===== src/rtl/rf_wb_arbiter_pkg.sv =====
// Shared definitions for the register-file writeback path.
//   XLEN / RAW / NREGS : data width, register address width, register count
//   NREQ               : number of writeback producers
//   REQ_ALU/LSU/MDU    : fixed requester slot indices
//   reg_mask()         : one-hot mask selecting a single register
package rf_pkg;

    localparam int XLEN    = 32;
    localparam int RAW     = 5;
    localparam int NREGS   = 32;
    localparam int NREQ    = 3;

    localparam int REQ_ALU = 0;
    localparam int REQ_LSU = 1;
    localparam int REQ_MDU = 2;

    // One-hot register mask; used for scoreboard set/clear.
    function automatic logic [NREGS-1:0] reg_mask(input logic [RAW-1:0] r);
        logic [NREGS-1:0] m;
        m    = {NREGS{1'b0}};
        m[r] = 1'b1;
        return m;
    endfunction

endpackage


===== src/rtl/rf_wb_arbiter_rr_arbiter.sv =====
// Round-robin arbiter with an internal priority pointer.
//   clk_i, rst_ni : clock, asynchronous active-low reset
//   req_i         : per-requester request lines
//   gnt_o         : one-hot grant (combinational), all-zero during reset
//   sel_o         : index of the granted requester
//   valid_o       : a grant is being issued this cycle
// The search starts at the pointer and wraps; after a grant the pointer moves
// just past the winner. Since a grant is only given to an active request,
// any grant is a transfer.
module rr_arbiter #(
    parameter  int N  = 3,
    localparam int PW = (N > 1) ? $clog2(N) : 1
) (
    input  logic         clk_i,
    input  logic         rst_ni,
    input  logic [N-1:0] req_i,
    output logic [N-1:0] gnt_o,
    output logic [PW-1:0] sel_o,
    output logic         valid_o
);

    logic [PW-1:0] ptr_q;
    logic [PW-1:0] ptr_d;
    logic [N-1:0]  gnt_s;
    logic [PW-1:0] sel_s;
    logic          found_s;
    logic [PW-1:0] idx_s;
    logic          hit_s;
    int            sum_s;

    // Priority search from the pointer upward, modulo N.
    always_comb begin
        gnt_s   = {N{1'b0}};
        sel_s   = {PW{1'b0}};
        found_s = 1'b0;
        idx_s   = {PW{1'b0}};
        hit_s   = 1'b0;
        sum_s   = 0;
        for (int k = 0; k < N; k++) begin
            sum_s        = int'(ptr_q) + k;
            idx_s        = (sum_s >= N) ? PW'(sum_s - N) : PW'(sum_s);
            hit_s        = ~found_s & req_i[idx_s];
            gnt_s[idx_s] = gnt_s[idx_s] | hit_s;
            sel_s        = hit_s ? idx_s : sel_s;
            found_s      = found_s | hit_s;
        end
    end

    // Grant is suppressed while reset is asserted, independent of the clock.
    always_comb begin
        gnt_o   = rst_ni ? gnt_s : {N{1'b0}};
        sel_o   = sel_s;
        valid_o = |gnt_o;
    end

    // Next pointer: one past the winner, otherwise hold.
    always_comb begin
        ptr_d = valid_o ? ((sel_s == PW'(N - 1)) ? {PW{1'b0}} : sel_s + PW'(1)) : ptr_q;
    end

    // Pointer register.
    always_ff @(posedge clk_i or negedge rst_ni) begin
        if (!rst_ni) begin
            ptr_q <= {PW{1'b0}};
        end else begin
            ptr_q <= ptr_d;
        end
    end

endmodule


===== src/rtl/rf_wb_arbiter.sv =====
// Writeback arbiter and scoreboard for the register file's single write port.
//   CLK, RSTN              : clock, asynchronous active-low reset
//   REQ_V/REQ_RD/REQ_D     : per-producer writeback request (packed by index)
//   REQ_RDY                : one-hot grant, combinational
//   WE/AW/D                : registered register-file write port
//   ISSUE_V/ISSUE_RD       : instruction being issued and its destination
//   RS1/RS2                : its source registers
//   HAZARD                 : any source or destination still pending
//   BUSY                   : pending-destination scoreboard, bit 0 always 0
module rf_wb_arbiter
    import rf_pkg::*;
#(
    parameter int NREQ_P = NREQ,
    parameter int XLEN_P = XLEN,
    parameter int RAW_P  = RAW
) (
    input  logic                     CLK,
    input  logic                     RSTN,
    input  logic [NREQ_P-1:0]        REQ_V,
    input  logic [NREQ_P*RAW_P-1:0]  REQ_RD,
    input  logic [NREQ_P*XLEN_P-1:0] REQ_D,
    output logic [NREQ_P-1:0]        REQ_RDY,
    output logic                     WE,
    output logic [RAW_P-1:0]         AW,
    output logic [XLEN_P-1:0]        D,
    input  logic                     ISSUE_V,
    input  logic [RAW_P-1:0]         ISSUE_RD,
    input  logic [RAW_P-1:0]         RS1,
    input  logic [RAW_P-1:0]         RS2,
    output logic                     HAZARD,
    output logic [NREGS-1:0]         BUSY
);

    localparam int PW = (NREQ_P > 1) ? $clog2(NREQ_P) : 1;

    logic [NREQ_P-1:0] gnt_s;
    logic [PW-1:0]     sel_s;
    logic              xfer_s;
    logic [RAW_P-1:0]  rd_s;
    logic [XLEN_P-1:0] data_s;

    logic              we_q;
    logic              we_d;
    logic [RAW_P-1:0]  aw_q;
    logic [RAW_P-1:0]  aw_d;
    logic [XLEN_P-1:0] d_q;
    logic [XLEN_P-1:0] d_d;

    logic [NREGS-1:0]  busy_q;
    logic [NREGS-1:0]  busy_d;
    logic [NREGS-1:0]  set_mask_s;
    logic [NREGS-1:0]  clr_mask_s;
    logic              hazard_s;
    logic              issue_ok_s;

    rr_arbiter #(
        .N (NREQ_P)
    ) u_rr (
        .clk_i   (CLK),
        .rst_ni  (RSTN),
        .req_i   (REQ_V),
        .gnt_o   (gnt_s),
        .sel_o   (sel_s),
        .valid_o (xfer_s)
    );

    // Select the winning requester's destination and data.
    always_comb begin
        rd_s   = REQ_RD[int'(sel_s)*RAW_P +: RAW_P];
        data_s = REQ_D[int'(sel_s)*XLEN_P +: XLEN_P];
    end

    // Write-port next state: x0 writes are granted but never enable the port.
    always_comb begin
        we_d = xfer_s & (rd_s != {RAW_P{1'b0}});
        aw_d = xfer_s ? rd_s : aw_q;
        d_d  = xfer_s ? data_s : d_q;
    end

    // Write-port registers.
    always_ff @(posedge CLK or negedge RSTN) begin
        if (!RSTN) begin
            we_q <= 1'b0;
            aw_q <= {RAW_P{1'b0}};
            d_q  <= {XLEN_P{1'b0}};
        end else begin
            we_q <= we_d;
            aw_q <= aw_d;
            d_q  <= d_d;
        end
    end

    // Hazard covers sources and the destination (WAW keeps retirement in order).
    always_comb begin
        hazard_s   = busy_q[RS1] | busy_q[RS2] | busy_q[ISSUE_RD];
        issue_ok_s = ISSUE_V & ~hazard_s & (ISSUE_RD != {RAW_P{1'b0}});
    end

    // Scoreboard next state: clear the register being committed, then apply
    // the issue set so a same-edge set/clear leaves the register busy.
    always_comb begin
        clr_mask_s = we_q ? reg_mask(aw_q) : {NREGS{1'b0}};
        set_mask_s = issue_ok_s ? reg_mask(ISSUE_RD) : {NREGS{1'b0}};
        busy_d     = ((busy_q & ~clr_mask_s) | set_mask_s) & ~{{(NREGS-1){1'b0}}, 1'b1};
    end

    // Scoreboard register.
    always_ff @(posedge CLK or negedge RSTN) begin
        if (!RSTN) begin
            busy_q <= {NREGS{1'b0}};
        end else begin
            busy_q <= busy_d;
        end
    end

    // Output drive.
    always_comb begin
        REQ_RDY = gnt_s;
        WE      = we_q;
        AW      = aw_q;
        D       = d_q;
        HAZARD  = hazard_s;
        BUSY    = busy_q;
    end

endmodule


===== config.mk =====
export PLATFORM = ihp-sg13g2
export DESIGN_NAME = rf_wb_arbiter
export DESIGN_NICKNAME = d
export VERILOG_FILES = /design/src/rtl/rf_wb_arbiter_pkg.sv /design/src/rtl/rf_wb_arbiter_rr_arbiter.sv /design/src/rtl/rf_wb_arbiter.sv
export SDC_FILE = /design/constraint.sdc
export NUM_CORES = 1
export LEC_CHECK = 0
export BUFFER_PORTS_ARGS = -buffer_cell sg13g2_buf_4
export CAP_MARGIN = 20
export CORE_UTILIZATION = 46
export DETAILED_ROUTE_END_ITERATION = 6
export PLACE_DENSITY = 0.78
export SETUP_SLACK_MARGIN = 0.15
export SYNTH_ARGS = -nofsm -noshare
export SYNTH_HDL_FRONTEND = slang
export SYNTH_HIERARCHICAL = 1
export SYNTH_SLANG_ARGS = --single-unit

===== constraint.sdc =====
create_clock -name CLK -period 1.52 [get_ports CLK]
set_clock_uncertainty 0.05 [all_clocks]
set_input_delay 0.228 -clock CLK [delete_from_list [all_inputs] [get_ports CLK]]
set_output_delay 0.228 -clock CLK [all_outputs]
set_load 0.03 [all_outputs]

Word-level counts from Yosys, hierarchy flattened

Cells that the tools add are included.

Bitwise gates (word level): 18
$add $sub $neg: 6
Shift-type cells: 2
$mul: 1
Muxes and demuxes: 40
Reduce and logical (&&, ||, !) cells: 8
$lt $le $gt $ge: 15
Equality and inequality tests: 1

Operators by type and width:

| kind                  | number |
|---|---|
| $shiftx A96 B8 Y32    | 1 |
| $mux W32              | 2 |
| $and A32 B32 Y32      | 1 |
| $not A32 Y32          | 1 |
| $or A32 B32 Y32       | 1 |
| $lt A5 B6 Y1 const B  | 4 |
| $bmux W1 S5           | 3 |
| $shiftx A15 B6 Y5     | 1 |
| $mux W1               | 14 |
| $mux W2               | 7 |
| $bmux W1 S2           | 6 |
| $demux W1 S5          | 2 |
| $ge A5 B1 Y1 const B  | 2 |
| $reduce_bool A5 Y1    | 2 |
| $lt A2 B3 Y1 const B  | 3 |
| $bwmux W3             | 2 |
| $demux W1 S2          | 3 |
| $ge A2 B1 Y1 const B  | 3 |
| $ge A3 B2 Y1 const B  | 2 |
| $or A1 B1 Y1          | 6 |
| $and A1 B1 Y1         | 5 |
| $logic_and A1 B1 Y1   | 5 |
| $mul A2 B3 Y5 const B | 1 |
| $sub A2 B1 Y2 const B | 2 |
| other kinds (10)      | 12 |

Register bits after elaboration: 71
Output and inout port bits: 74
Word-level logic and storage cells: 96
Bits of input ports: 132

Longest topological paths before layout

Gate-level depths: netlist of run 1.

Word-level depth: 18
Gate-level depth with buffers: 10
Gate-level depth less buffers: 7

Cells and area by module

Netlist of run 1, hierarchy kept.

By module, submodules not included:

| module        | seq. area each (µm²) | instances | cells an instance | area an instance (µm²) |
|---|---|---|---|---|
| rf_wb_arbiter | 3380.2               | 1         | 465               | 8094.4 |
| rr_arbiter    | 98.0                 | 1         | 35                | 408.2 |

Worst setup path before layout of run 1

Ideal clock, no wire load.

Path type: register to register
From: register u_rr.ptr_q[1]
To: register d_q[10] (netlist: D[10])
Slack: 0.014 ns
Library setup time: 0.128 ns
Period minus slack after synthesis: 1.506 ns
Required time: 1.342 ns
Buffers on the path: 3
Stages on the path, launching flop included: 10
Arrival: 1.328 ns
Cell sequence: dfrbpq_1 buf_8 nand2b_1 a21o_1 a21oi_1 buf_1 buf_1 mux2_1 a22oi_1 a21oi_1

Elaborated cells between the ends (all ways): 55
Those cells by class: add/sub: 5; order compare: 9; shift: 1; mux: 27; bitwise: 9; reduce/logical: 4

RTL lines:

| element                                                            | RTL line                                                       | RTL |
|---|---|---|
| from (decl)                                                        | rf_wb_arbiter_rr_arbiter.sv:22                                 | `logic [PW-1:0] ptr_q;` |
| from (signal assigned)                                             | rf_wb_arbiter_rr_arbiter.sv:64                                 | `ptr_q <= {PW{1'b0}};` |
| from (signal assigned)                                             | rf_wb_arbiter_rr_arbiter.sv:66                                 | `ptr_q <= ptr_d;` |
| $add A2 B1 Y3, or another cell as far along                        | rf_wb_arbiter_rr_arbiter.sv:40                                 | `sum_s = int'(ptr_q) + k;` |
| $ge A3 B2 Y1, or another cell as far along                         | rf_wb_arbiter_rr_arbiter.sv:41                                 | `idx_s = (sum_s >= N) ? PW'(sum_s - N) : PW'(sum_s);` |
| $mux W2 / $bmux W1 S2 (equally long branches)                      | rf_wb_arbiter_rr_arbiter.sv:41, rf_wb_arbiter_rr_arbiter.sv:42 |  |
| $bmux W1 S2 / $mux W1 (equally long branches)                      | rf_wb_arbiter_rr_arbiter.sv:42                                 | `hit_s = ~found_s & req_i[idx_s];` |
| $mux W1 (not written as such) / $not A1 Y1 (equally long branches) | rf_wb_arbiter_rr_arbiter.sv:42                                 |  |
| $and A1 B1 Y1                                                      | rf_wb_arbiter_rr_arbiter.sv:42                                 |  |
| $or A1 B1 Y1                                                       | rf_wb_arbiter_rr_arbiter.sv:45                                 | `found_s = found_s \| hit_s;` |
| $not A1 Y1                                                         | rf_wb_arbiter_rr_arbiter.sv:42                                 |  |
| $and A1 B1 Y1                                                      | rf_wb_arbiter_rr_arbiter.sv:42                                 |  |
| $mux W2 (*)                                                        | rf_wb_arbiter_rr_arbiter.sv:44                                 | `sel_s = hit_s ? idx_s : sel_s;` |
| via sel_s[1]                                                       | rf_wb_arbiter.sv:37                                            | `logic [PW-1:0] sel_s;` |
| $shiftx A96 B8 Y32 (*)                                             | rf_wb_arbiter.sv:70                                            | `data_s = REQ_D[int'(sel_s)*XLEN_P +: XLEN_P];` |
| to (signal assigned)                                               | rf_wb_arbiter.sv:85                                            | `d_q <= {XLEN_P{1'b0}};` |
| to (decl)                                                          | rf_wb_arbiter.sv:46                                            | `logic [XLEN_P-1:0] d_q;` |

The timed path passes the listed nets; every way through them passes the cells marked *. The select of a mux whose other input is x is not followed.
A chain may end at the register's enable or synchronous reset.

Worst setup path after layout of run 1

From: register busy_q[4] (netlist: BUSY[4])
To: register busy_q[30] (netlist: BUSY[30])

Longest elaborated chain between the ends: 9
Elaborated cells between the ends (all ways): 13
Those cells by class: mux: 7; bitwise: 6

Ends and longest elaborated chain:

| element                         | RTL line             | RTL |
|---|---|---|
| from (decl)                     | rf_wb_arbiter.sv:49  | `logic [NREGS-1:0] busy_q;` |
| from (signal assigned)          | rf_wb_arbiter.sv:110 | `busy_q <= {NREGS{1'b0}};` |
| from (signal assigned)          | rf_wb_arbiter.sv:112 | `busy_q <= busy_d;` |
| $bmux W1 S5                     | rf_wb_arbiter.sv:95  | `hazard_s = busy_q[RS1] \| busy_q[RS2] \| busy_q[ISSUE_RD];` |
| $mux W1 (not written as such)   | rf_wb_arbiter.sv:95  |  |
| $or A1 B1 Y1                    | rf_wb_arbiter.sv:95  |  |
| $or A1 B1 Y1 (*)                | rf_wb_arbiter.sv:95  |  |
| $not A1 Y1 (*)                  | rf_wb_arbiter.sv:96  | `issue_ok_s = ISSUE_V & ~hazard_s & (ISSUE_RD != {RAW_P{1'b0}});` |
| $and A1 B1 Y1 (*) (2 in series) | rf_wb_arbiter.sv:96  |  |
| $mux W32 (*)                    | rf_wb_arbiter.sv:103 | `set_mask_s = issue_ok_s ? reg_mask(ISSUE_RD) : {NREGS{1'b0}};` |
| $or A32 B32 Y32 (*)             | rf_wb_arbiter.sv:104 | `busy_d = ((busy_q & ~clr_mask_s) \| set_mask_s) & ~{{(NREGS-1){1'b0}}, 1'b1};` |
| via busy_d[30]                  | rf_wb_arbiter.sv:50  | `logic [NREGS-1:0] busy_d;` |

Marks and branches as above.

==> flow_summary.yaml, run 1 <==
synth:
  syn-cell-area_sq_mm: 0.00850
  synth_fp_nets: 632
  yosys.area.top_type: "dfrbpq_1"
  synth.top_cell.area_share: 0.409
  syn_inst: 500
  syn-mean-instance-area_sq_um: 17.0
  ys.flop_type: "dfrbpq_1"
  ys_warn_count: 4
  yosys.cell_types.count: 31
  netlist_top_cells_count: "dfrbpq_1, o21ai_1, mux2_1, nor2_1, a21oi_1"
  yosys.cell_count.top_type: "dfrbpq_1"
  synth_seq_cells: 71
  yosysSeqAreaShare: 0.409
  synth_area_leaders: "dfrbpq_1, mux2_1, o21ai_1"
clocking:
  clockBufferDepth: 2
  htree_levels: 4
  cts-root-buf: "buf_4"
  insertion_delay_ns: 0.33
  clk_pin_slew_ns: 0.03
  cts_tree: "done"
  cts_inserted_buffers: 17
  cts.sinks: 71
floorplanning:
  initial_core_util: 0.475
  nWellTaps: 0
  io_pins: 206
  coreArea_sq_mm: 0.0179
  placementRows: 35
  die_area_sq_mm: 0.0292
  die_y_um: 171
  die_w_um: 171
setup_path:
  end_kind: "register"
  max_stage_delay_ns: 0.20
  critPathMaxFanout: 8
  ff2ff_setup_slack_ns: -0.17
  critPathLaunchType: "register"
  critPathRequiredTime_ns: 1.66
  worstPathArrival_ns: 1.83
  cp_cell_sequence: "mux2_1 > mux2_1 > mux4_1 > a22oi_1 > buf_1 > buf_1 > buf_1 > buf_1 > buf_2 > nand4_1 > buf_4 > o21ai_1"
  cp_common_cell: "buf_1"
  crit_type: "register to register"
  slowest_stage: "dfrbpq_2"
grt:
  grt_start_max_net_pins: 17
  grt_pass1_vias: 5298
  grt_overflow_total: 0
  grt_usage: 0.116
  antenna_found_initial: 0
  grt_first_pass_wirelength_um: 38000
sta:
  setup_viol: 32
  fmax_ghz: 0.591
  slew_viol_final: 0
  timing.final.hold_violations: 0
  drv_fanout: 1
  period_minus_slack_ns: 1.69
  slew_headroom: 0.847
  min_period_over_period: 1.11
  rsz0062_at_grt: "yes"
  setup_slack_ns: -0.173
  tightest_slew_ns: 0.384
routing:
  vias_per_cell: 6.45
  vias: 5142
  wl_um: 25900
  dr.pass1.iters: 4
  ant_nets: 0
  drc_errors: 0
  routedWlPerCell_um: 32.5
  drt_iter0_drc: 395
run_status:
  violations: "max-fanout violations, negative setup slack"
  status: "complete, but fails checks"
placement:
  port_buffers: 204
  pre_cts_ws_ns: -0.121
  post-dp-hpwl_um: 20200
  placed_cells: 738
  gp_congestion: 0.630
  placed_cell_area_sq_mm: 0.0117
pwr:
  cellPowerDensity_mw_per_mm2: 696
  p_leak_nw: 458
  ir_worst_vdd_mv: 9.26
layout:
  fill_cells: 756
  design_area_sq_mm: 0.0128
  instances_no_fill: 797
  drive_above_1_share: 0.378
  n_antenna_cell: 0
  final_nets: 922
  syn_to_final_growth_pct: 50.4
  post-route-util: 0.714
worst_hold_path:
  hold_class: "input port to register"
flow_run:
  maxCapViolCount: 0
[worst max-delay path, delay by kind of cell, from the launching register on]
kind                   cells  cell delay (ns)
AOI/OAI and AO/OA          2             0.25
buffers and inverters      6             0.52
muxes                      3             0.42
and+or+nand+nor            1             0.10
DFF                        1             0.20
[cell families after synthesis]
kind of cell | Yosys count | share of synthesized area
simple gates | 133 | 0.138
mux | 69 | 0.180
buf+inv | 64 | 0.0851
flops | 71 | 0.409
other cells | 1 | 0.000854
compound gates | 162 | 0.186
[cells in the final DEF (no fill, tap or decap), drive strengths merged, types with 5 or more instances in the layout]
cell    instances
nor2           49
buf           340
nor3            5
o21ai          70
mux2           55
inv            21
a22oi          41
nand2b         17
nand2          13
mux4           14
and2            5
nand3           7
a21oi          42
a221oi          5
nand4           9
dfrbpq         71
nor2b          11
nand3b          8
[stage by stage]
step	hold WS [ns]	power [mW]	setup TNS, ns
final	0.0575	8.90	-4.04
after global placement	0.238	6.99	-1.29
after detailed placement	0.241	7.10	-2.80
after CTS	0.0350	8.62	-1.73
after global routing	0.0444	9.30	-6.98
after floorplan	0.271	5.50	0
[state kept, by name, indices dropped and copies added (netlist names)]
name,flops
D,32
AW,5
u_rr/ptr_q,2
WE,1
BUSY,31
[cell type report]
type,count,area (sq um),share of cell area
timing repair buffer,323,4400,0.344
multi-input combinational,364,4350,0.340
sequential,71,3530,0.276
clock buffer,17,392,0.0307
inverter,12,65.3,0.00511
clock inverter,9,49.0,0.00383
tie,1,7.26,0.000568
[where the power goes]
| part | switching (mW) | total, mW | internal [mW] |
|---|---|---|---|
| registers | 0.547 | 3.96 | 3.42 |
| logic | 1.76 | 3.61 | 1.85 |
| clock network | 0.516 | 1.33 | 0.810 |
[path summary, 6_finish.rpt]
kind	from	endpoint	cells after the start
hold reg to reg	D[4]	D[4]	2
hold / removal	REQ_V[1]	u_rr/ptr_q[1]	3
max in group asynchronous	RSTN	BUSY[31]	4
min in group asynchronous	RSTN	D[24]	2
setup / recovery	BUSY[4]	BUSY[30]	12
setup reg to reg	BUSY[4]	BUSY[30]	12
[layer usage]
layer / vias up / GRT usage / routed length [um]
Metal5: - / 0 / 0
Metal4: 0 / 0.00484 / 1100
Metal3: 204 / 0.195 / 12300
Metal2: 2452 / 0.273 / 12500
Metal1: 2486 / - / -
[timing repair]
action,in CTS,in global routing
gates resized for setup,36,43
hold buffers,0,0
cloned,0,0
pin swaps,11,44
setup buffers,20,13
setup endpoints to repair,66,68
Power figures use the tool's default switching activity.
==> run 2: changes to the inputs <==
GPL_TIMING_DRIVEN = 0   (was default)
==> flow_summary.yaml, run 2 (synthesized netlist as in run 1, its figures left out) <==
run_status:
  status: "complete, but fails checks"
  violations: "max-fanout violations, negative setup slack"
setup_path:
  critPathMaxFanout: 5
  crit_end: "HAZARD"
  max_stage_delay_ns: 0.23
  worstPathArrival_ns: 1.40
  cp-startpoint: "BUSY[26]"
  ff2ff_setup_slack_ns: -0.14
  end_kind: "primary output"
  reg2reg_depth: 11
  critPathRequiredTime_ns: 1.24
  critPathLaunchType: "register"
  slowest_stage: "dfrbpq_1"
  r2r-end: "WE"
  r2r-start: "u_rr/ptr_q[1]"
  cp_cell_sequence: "mux4_1 > mux2_1 > and3_1 > a221oi_1 > buf_2 > nand3_1 > buf_4"
  crit_type: "register to primary output"
placement:
  post-dp-hpwl_um: 20900
  placed_cell_area_sq_mm: 0.0116
  port_buffers: 193
  gp_congestion: 0.619
sta:
  drv_fanout: 1
  hold_slack_ns: 0.0569
  min_period_over_period: 1.10
  setup_slack_ns: -0.153
  setup_viol: 42
  rsz0062_at_grt: "yes"
  slew_headroom: 0.877
  slew_viol_final: 0
  tns_ns: -2.21
  tightest_slew_ns: 0.308
  period_minus_slack_ns: 1.67
  fmax_ghz: 0.598
  timing.final.hold_violations: 0
pwr:
  p_leak_nw: 445
  cellPowerDensity_mw_per_mm2: 696
  ir_worst_vdd_mv: 4.49
  power_mw: 9.30
grt:
  grt_usage: 0.126
  grt_overflow_total: 0
  antenna_found_initial: 0
  grt_start_max_net_pins: 17
  grt_pass1_vias: 5446
  grt_first_pass_wirelength_um: 41000
floorplanning:
  initial_core_util: 0.475
  die_w_um: 171
  coreArea_sq_mm: 0.0179
  die_area_sq_mm: 0.0292
  nWellTaps: 0
  placementRows: 35
  die_y_um: 171
  io_pins: 206
layout:
  fill_cells: 687
  final_nets: 924
  syn_to_final_growth_pct: 57.3
  drive_above_1_share: 0.401
  largest_reg_flops: 32
  mostFrequentLayoutCells: "buf_4, o21ai_1, buf_1"
  n_antenna_cell: 0
  design_area_sq_mm: 0.0134
  final_common_cell: "buf_4"
clocking:
  cts.sinks: 71
  cts-root-buf: "buf_4"
  clockBufferDepth: 2
  insertion_delay_ns: 0.33
  htree_levels: 4
  ctsHoldBuffers: 0
  cts_tree: "done"
  cts_inserted_buffers: 17
  clk_pin_slew_ns: 0.03
worst_hold_path:
  min_from: "REQ_V[1]"
  hold_class: "input port to register"
flow_run:
  maxCapViolCount: 0
routing:
  routedWlPerCell_um: 37.5
  drt_iter0_drc: 445
  ant_nets: 0
  dr.pass1.iters: 4
  wl_um: 30000
  vias: 5558
  vias_per_cell: 6.96
  drc_errors: 0
==> run 2: area by class of cell <==
cell class	count	area [sq um]	share of cell area
tie	1	7.26	0.000543
inverter	12	65.3	0.00488
buffer	52	945	0.0707
timing repair buffer	273	4040	0.302
clock buffer	17	392	0.0293
multi-input combinational	364	4360	0.326
clock inverter	9	49.0	0.00366
sequential	71	3520	0.263
==> run 2: critical path: cells and delay by family, from the launching register on <==
| kind | cells | cell delay, ns |
|---|---|---|
| AOI/OAI and AO/OA | 1 | 0.08 |
| muxes | 2 | 0.32 |
| and+or+nand+nor | 2 | 0.20 |
| buffers and inverters | 2 | 0.23 |
| DFF | 1 | 0.23 |
==> run 2: worst min path at each step <==
stage	endpoint	slack, ns	cells past startpoint
finish	u_rr/ptr_q[1]	0.06	3
global route	u_rr/ptr_q[1]	0.03	3
CTS	u_rr/ptr_q[1]	0.02	3
detailed placement	D[21]	0.24	2
global placement	D[19]	0.24	2
floorplan	u_rr/ptr_q[1]	0.27	2
==> run 2: timing repair <==
item / CTS / global route
pin swaps: 69 / 48
resized for setup: 90 / 52
endpoints found under the setup margin: 73 / 73
setup buffers: 26 / 14
==> run 2: metal layers <==
metal   GRT usage  vias up  routed length, um
Metal5    0.00123        -                110
Metal2      0.310     2699              14800
Metal1          -     2496                  -
Metal3      0.202      355              13100
Metal4    0.00313        8               1950
==> run 2: power breakdown <==
part	internal [mW]	total (mW)	switching [mW]
logic	2.11	4.02	1.91
clock network	0.810	1.37	0.559
registers	3.40	3.92	0.520
==> run 2: metrics by stage <==
stage	util	instances	setup WS [ns]
floorplan	-	500	0.128
global placement	0.634	693	-0.219
detailed placement	0.650	733	-0.559
CTS	0.718	785	-0.156
global route	0.747	799	-0.231
finish	0.747	799	-0.153
==> run 3: changes to the inputs <==
PLACE_DENSITY = 0.79   (was 0.78)
SYNTH_HIERARCHICAL = default   (was 1)
==> flow_summary.yaml, run 3 <==
sta:
  min_period_over_period: 1.26
  setup_slack_ns: -0.395
  slew_headroom: 0.880
  drv_fanout: 1
  timing.final.hold_violations: 0
  rsz0062_at_grt: "yes"
  slew_viol_final: 0
  period_minus_slack_ns: 1.92
  fmax_ghz: 0.522
  hold_slack_ns: 0.133
  tns_ns: -13.31
  tightest_slew_ns: 0.300
  setup_viol: 71
synth:
  yosys.cell_count.top_type: "nor2_1"
  synth_area_leaders: "dfrbpq_1, nor2_1, o21ai_1"
  yosys.area.top_type: "dfrbpq_1"
  ys_warn_count: 1
  yosysSeqAreaShare: 0.420
  syn-mean-instance-area_sq_um: 16.0
  synth_seq_cells: 71
  ys.flop_type: "dfrbpq_1"
  synth_fp_nets: 648
  yosys.cell_types.count: 30
  syn_inst: 516
  syn-cell-area_sq_mm: 0.00828
  synth.top_cell.area_share: 0.420
  netlist_top_cells_count: "nor2_1, dfrbpq_1, o21ai_1, nor4_1, a21o_1"
layout:
  final_common_cell: "buf_4"
  multiInputGateArea_sq_mm: 0.00466
  n_antenna_cell: 0
  largest_reg_flops: 32
  seqCellArea_sq_mm: 0.00352
  drive_above_1_share: 0.441
  syn_to_final_growth_pct: 71.5
  mostFrequentLayoutCells: "buf_4, nor2_1, buf_1"
  final_nets: 986
  fill_cells: 568
setup_path:
  cp_cell_sequence: "nand2b_1 > buf_2 > a21oi_2 > o21ai_1 > buf_1 > buf_1 > buf_1 > buf_1 > buf_1 > buf_1 > buf_1 > buf_1 > buf_2 > buf_2 > nor2_2 > nor3_2 > nor4_2 > a21oi_1"
  crit_type: "register to register"
  cp-startpoint: "u_rr.ptr_q[1]"
  end_kind: "register"
  crit_family: "buffers and inverters"
  cp_common_cell: "buf_1"
  critPathLaunchType: "register"
  critPathBufInv: 11
  r2r-start: "u_rr.ptr_q[1]"
  reg2reg_depth: 18
  r2r-end: "WE"
  critPathMaxFanout: 3
  critPathRequiredTime_ns: 1.67
  slowest_stage: "dfrbpq_2"
  ff2ff_setup_slack_ns: -0.40
  worstPathArrival_ns: 2.07
  max_stage_delay_ns: 0.22
floorplanning:
  die_area_sq_mm: 0.0286
  coreArea_sq_mm: 0.0177
  io_pins: 206
  nWellTaps: 0
  placementRows: 35
  die_y_um: 169
  initial_core_util: 0.469
  die_w_um: 169
clocking:
  cts.sinks: 71
  clk_pin_slew_ns: 0.04
  ctsHoldBuffers: 0
  cts_tree: "done"
  insertion_delay_ns: 0.34
  htree_levels: 4
  cts-root-buf: "buf_4"
  clockBufferDepth: 2
  cts_inserted_buffers: 17
routing:
  routedWlPerCell_um: 38.0
  ant_nets: 0
  drc_errors: 0
  vias: 5942
  drt_iter0_drc: 548
  wl_um: 32700
  dr.pass1.iters: 5
  vias_per_cell: 6.90
pwr:
  ir_worst_vdd_mv: 14.0
  p_seq_frac: 0.382
  p_comb_frac: 0.499
  clockPowerShare: 0.119
  swShare: 0.346
  cellPowerDensity_mw_per_mm2: 831
  p_int_mw: 7.72
  p_leak_nw: 398
  p_switching_mw: 4.08
grt:
  antenna_found_initial: 0
  grt_first_pass_wirelength_um: 45100
  grt_pass1_vias: 5606
  grt_overflow_total: 0
  grt_usage: 0.145
  grt_start_max_net_pins: 17
placement:
  gp_congestion: 0.621
  post-dp-hpwl_um: 20600
  port_buffers: 194
run_status:
  violations: "max-fanout violations, negative setup slack"
  status: "complete, but fails checks"
worst_hold_path:
  holdPathEnd: "D[25]"
  min_from: "REQ_D[57]"
  worstHoldPathCells: 4
  hold_class: "input port to register"
flow_run:
  maxCapViolCount: 0
==> run 3: cell count changes after synthesis, moves of 30 or more <==
cell     previous run  this run
a22oi_1            41         3
mux2_1             54        14
a21o_1              4        34
a21oi_1            42         8
nor2_1             48       113
nor4_1              4        36
==> run 3: worst max-delay path by stage <==
stage | end | depth (start not counted)
after global routing | WE | 18
after global placement | D[13] | 7
after CTS | HAZARD | 8
final | WE | 18
after detailed placement | D[28] | 12
after floorplan | BUSY[19] | 10
==> run 3: cell families after synthesis <==
group / count (synthesis) / synth area share
simple gates: 236 / 0.247
compound gates: 120 / 0.150
flops: 71 / 0.420
buf+inv: 53 / 0.0677
mux: 34 / 0.112
xor+xnor: 1 / 0.00175
other cells: 1 / 0.000877
==> run 3: power by group through the flow <==
stage / Combinational, mW / Sequential, mW / Clock (mW)
final: 5.89 / 4.50 / 1.40
after global routing: 6.19 / 4.58 / 1.49
after CTS: 5.31 / 4.42 / 1.36
after detailed placement: 4.20 / 4.43 / 0
after global placement: 4.01 / 4.40 / 0
after floorplan: 1.56 / 5.00 / 0
==> run 3: worst min-delay path: cells and delay by family <==
kind	cells	cell delay, ns
AO/OA/AOI/OAI	1	0.07
AND/OR/NAND/NOR	2	0.13
buffers and inverters	1	0.06
==> run 3: per-stage QoR <==
step,utilization,std cells,setup WS [ns],power [mW],area (sq um)
3_3_place_gp,0.632,710,-0.372,8.40,11200
5_1_grt,0.804,861,-0.439,12.3,14200
6_report,0.804,861,-0.395,11.8,14200
3_5_place_dp,0.650,754,-0.696,8.62,11500
4_1_cts,0.776,825,-0.273,11.1,13700
2_1_floorplan,-,516,0.0396,6.56,8340
==> run 3: area by class of cell <==
cell class	instances	share of cell area
multi-input cells	391	0.329
tie cells	1	0.000511
repair buffers	319	0.323
flip-flops and latches	71	0.248
clock inverters	9	0.00345
clock buffers	17	0.0276
plain buffers	44	0.0652
inverters	9	0.00345
==> run 3: routing by layer <==
metal	vias to the layer above	wire length [um]	global-route usage
Metal2	2817	15200	0.365
Metal5	-	153	0
Metal4	22	3630	0.0172
Metal3	500	13700	0.216
Metal1	2603	-	-
==> run 3: timing repair <==
item / CTS / global route
pin swaps: 35 / 27
setup endpoints to repair: 75 / 75
gates resized for setup: 185 / 36
setup buffers: 45 / 36
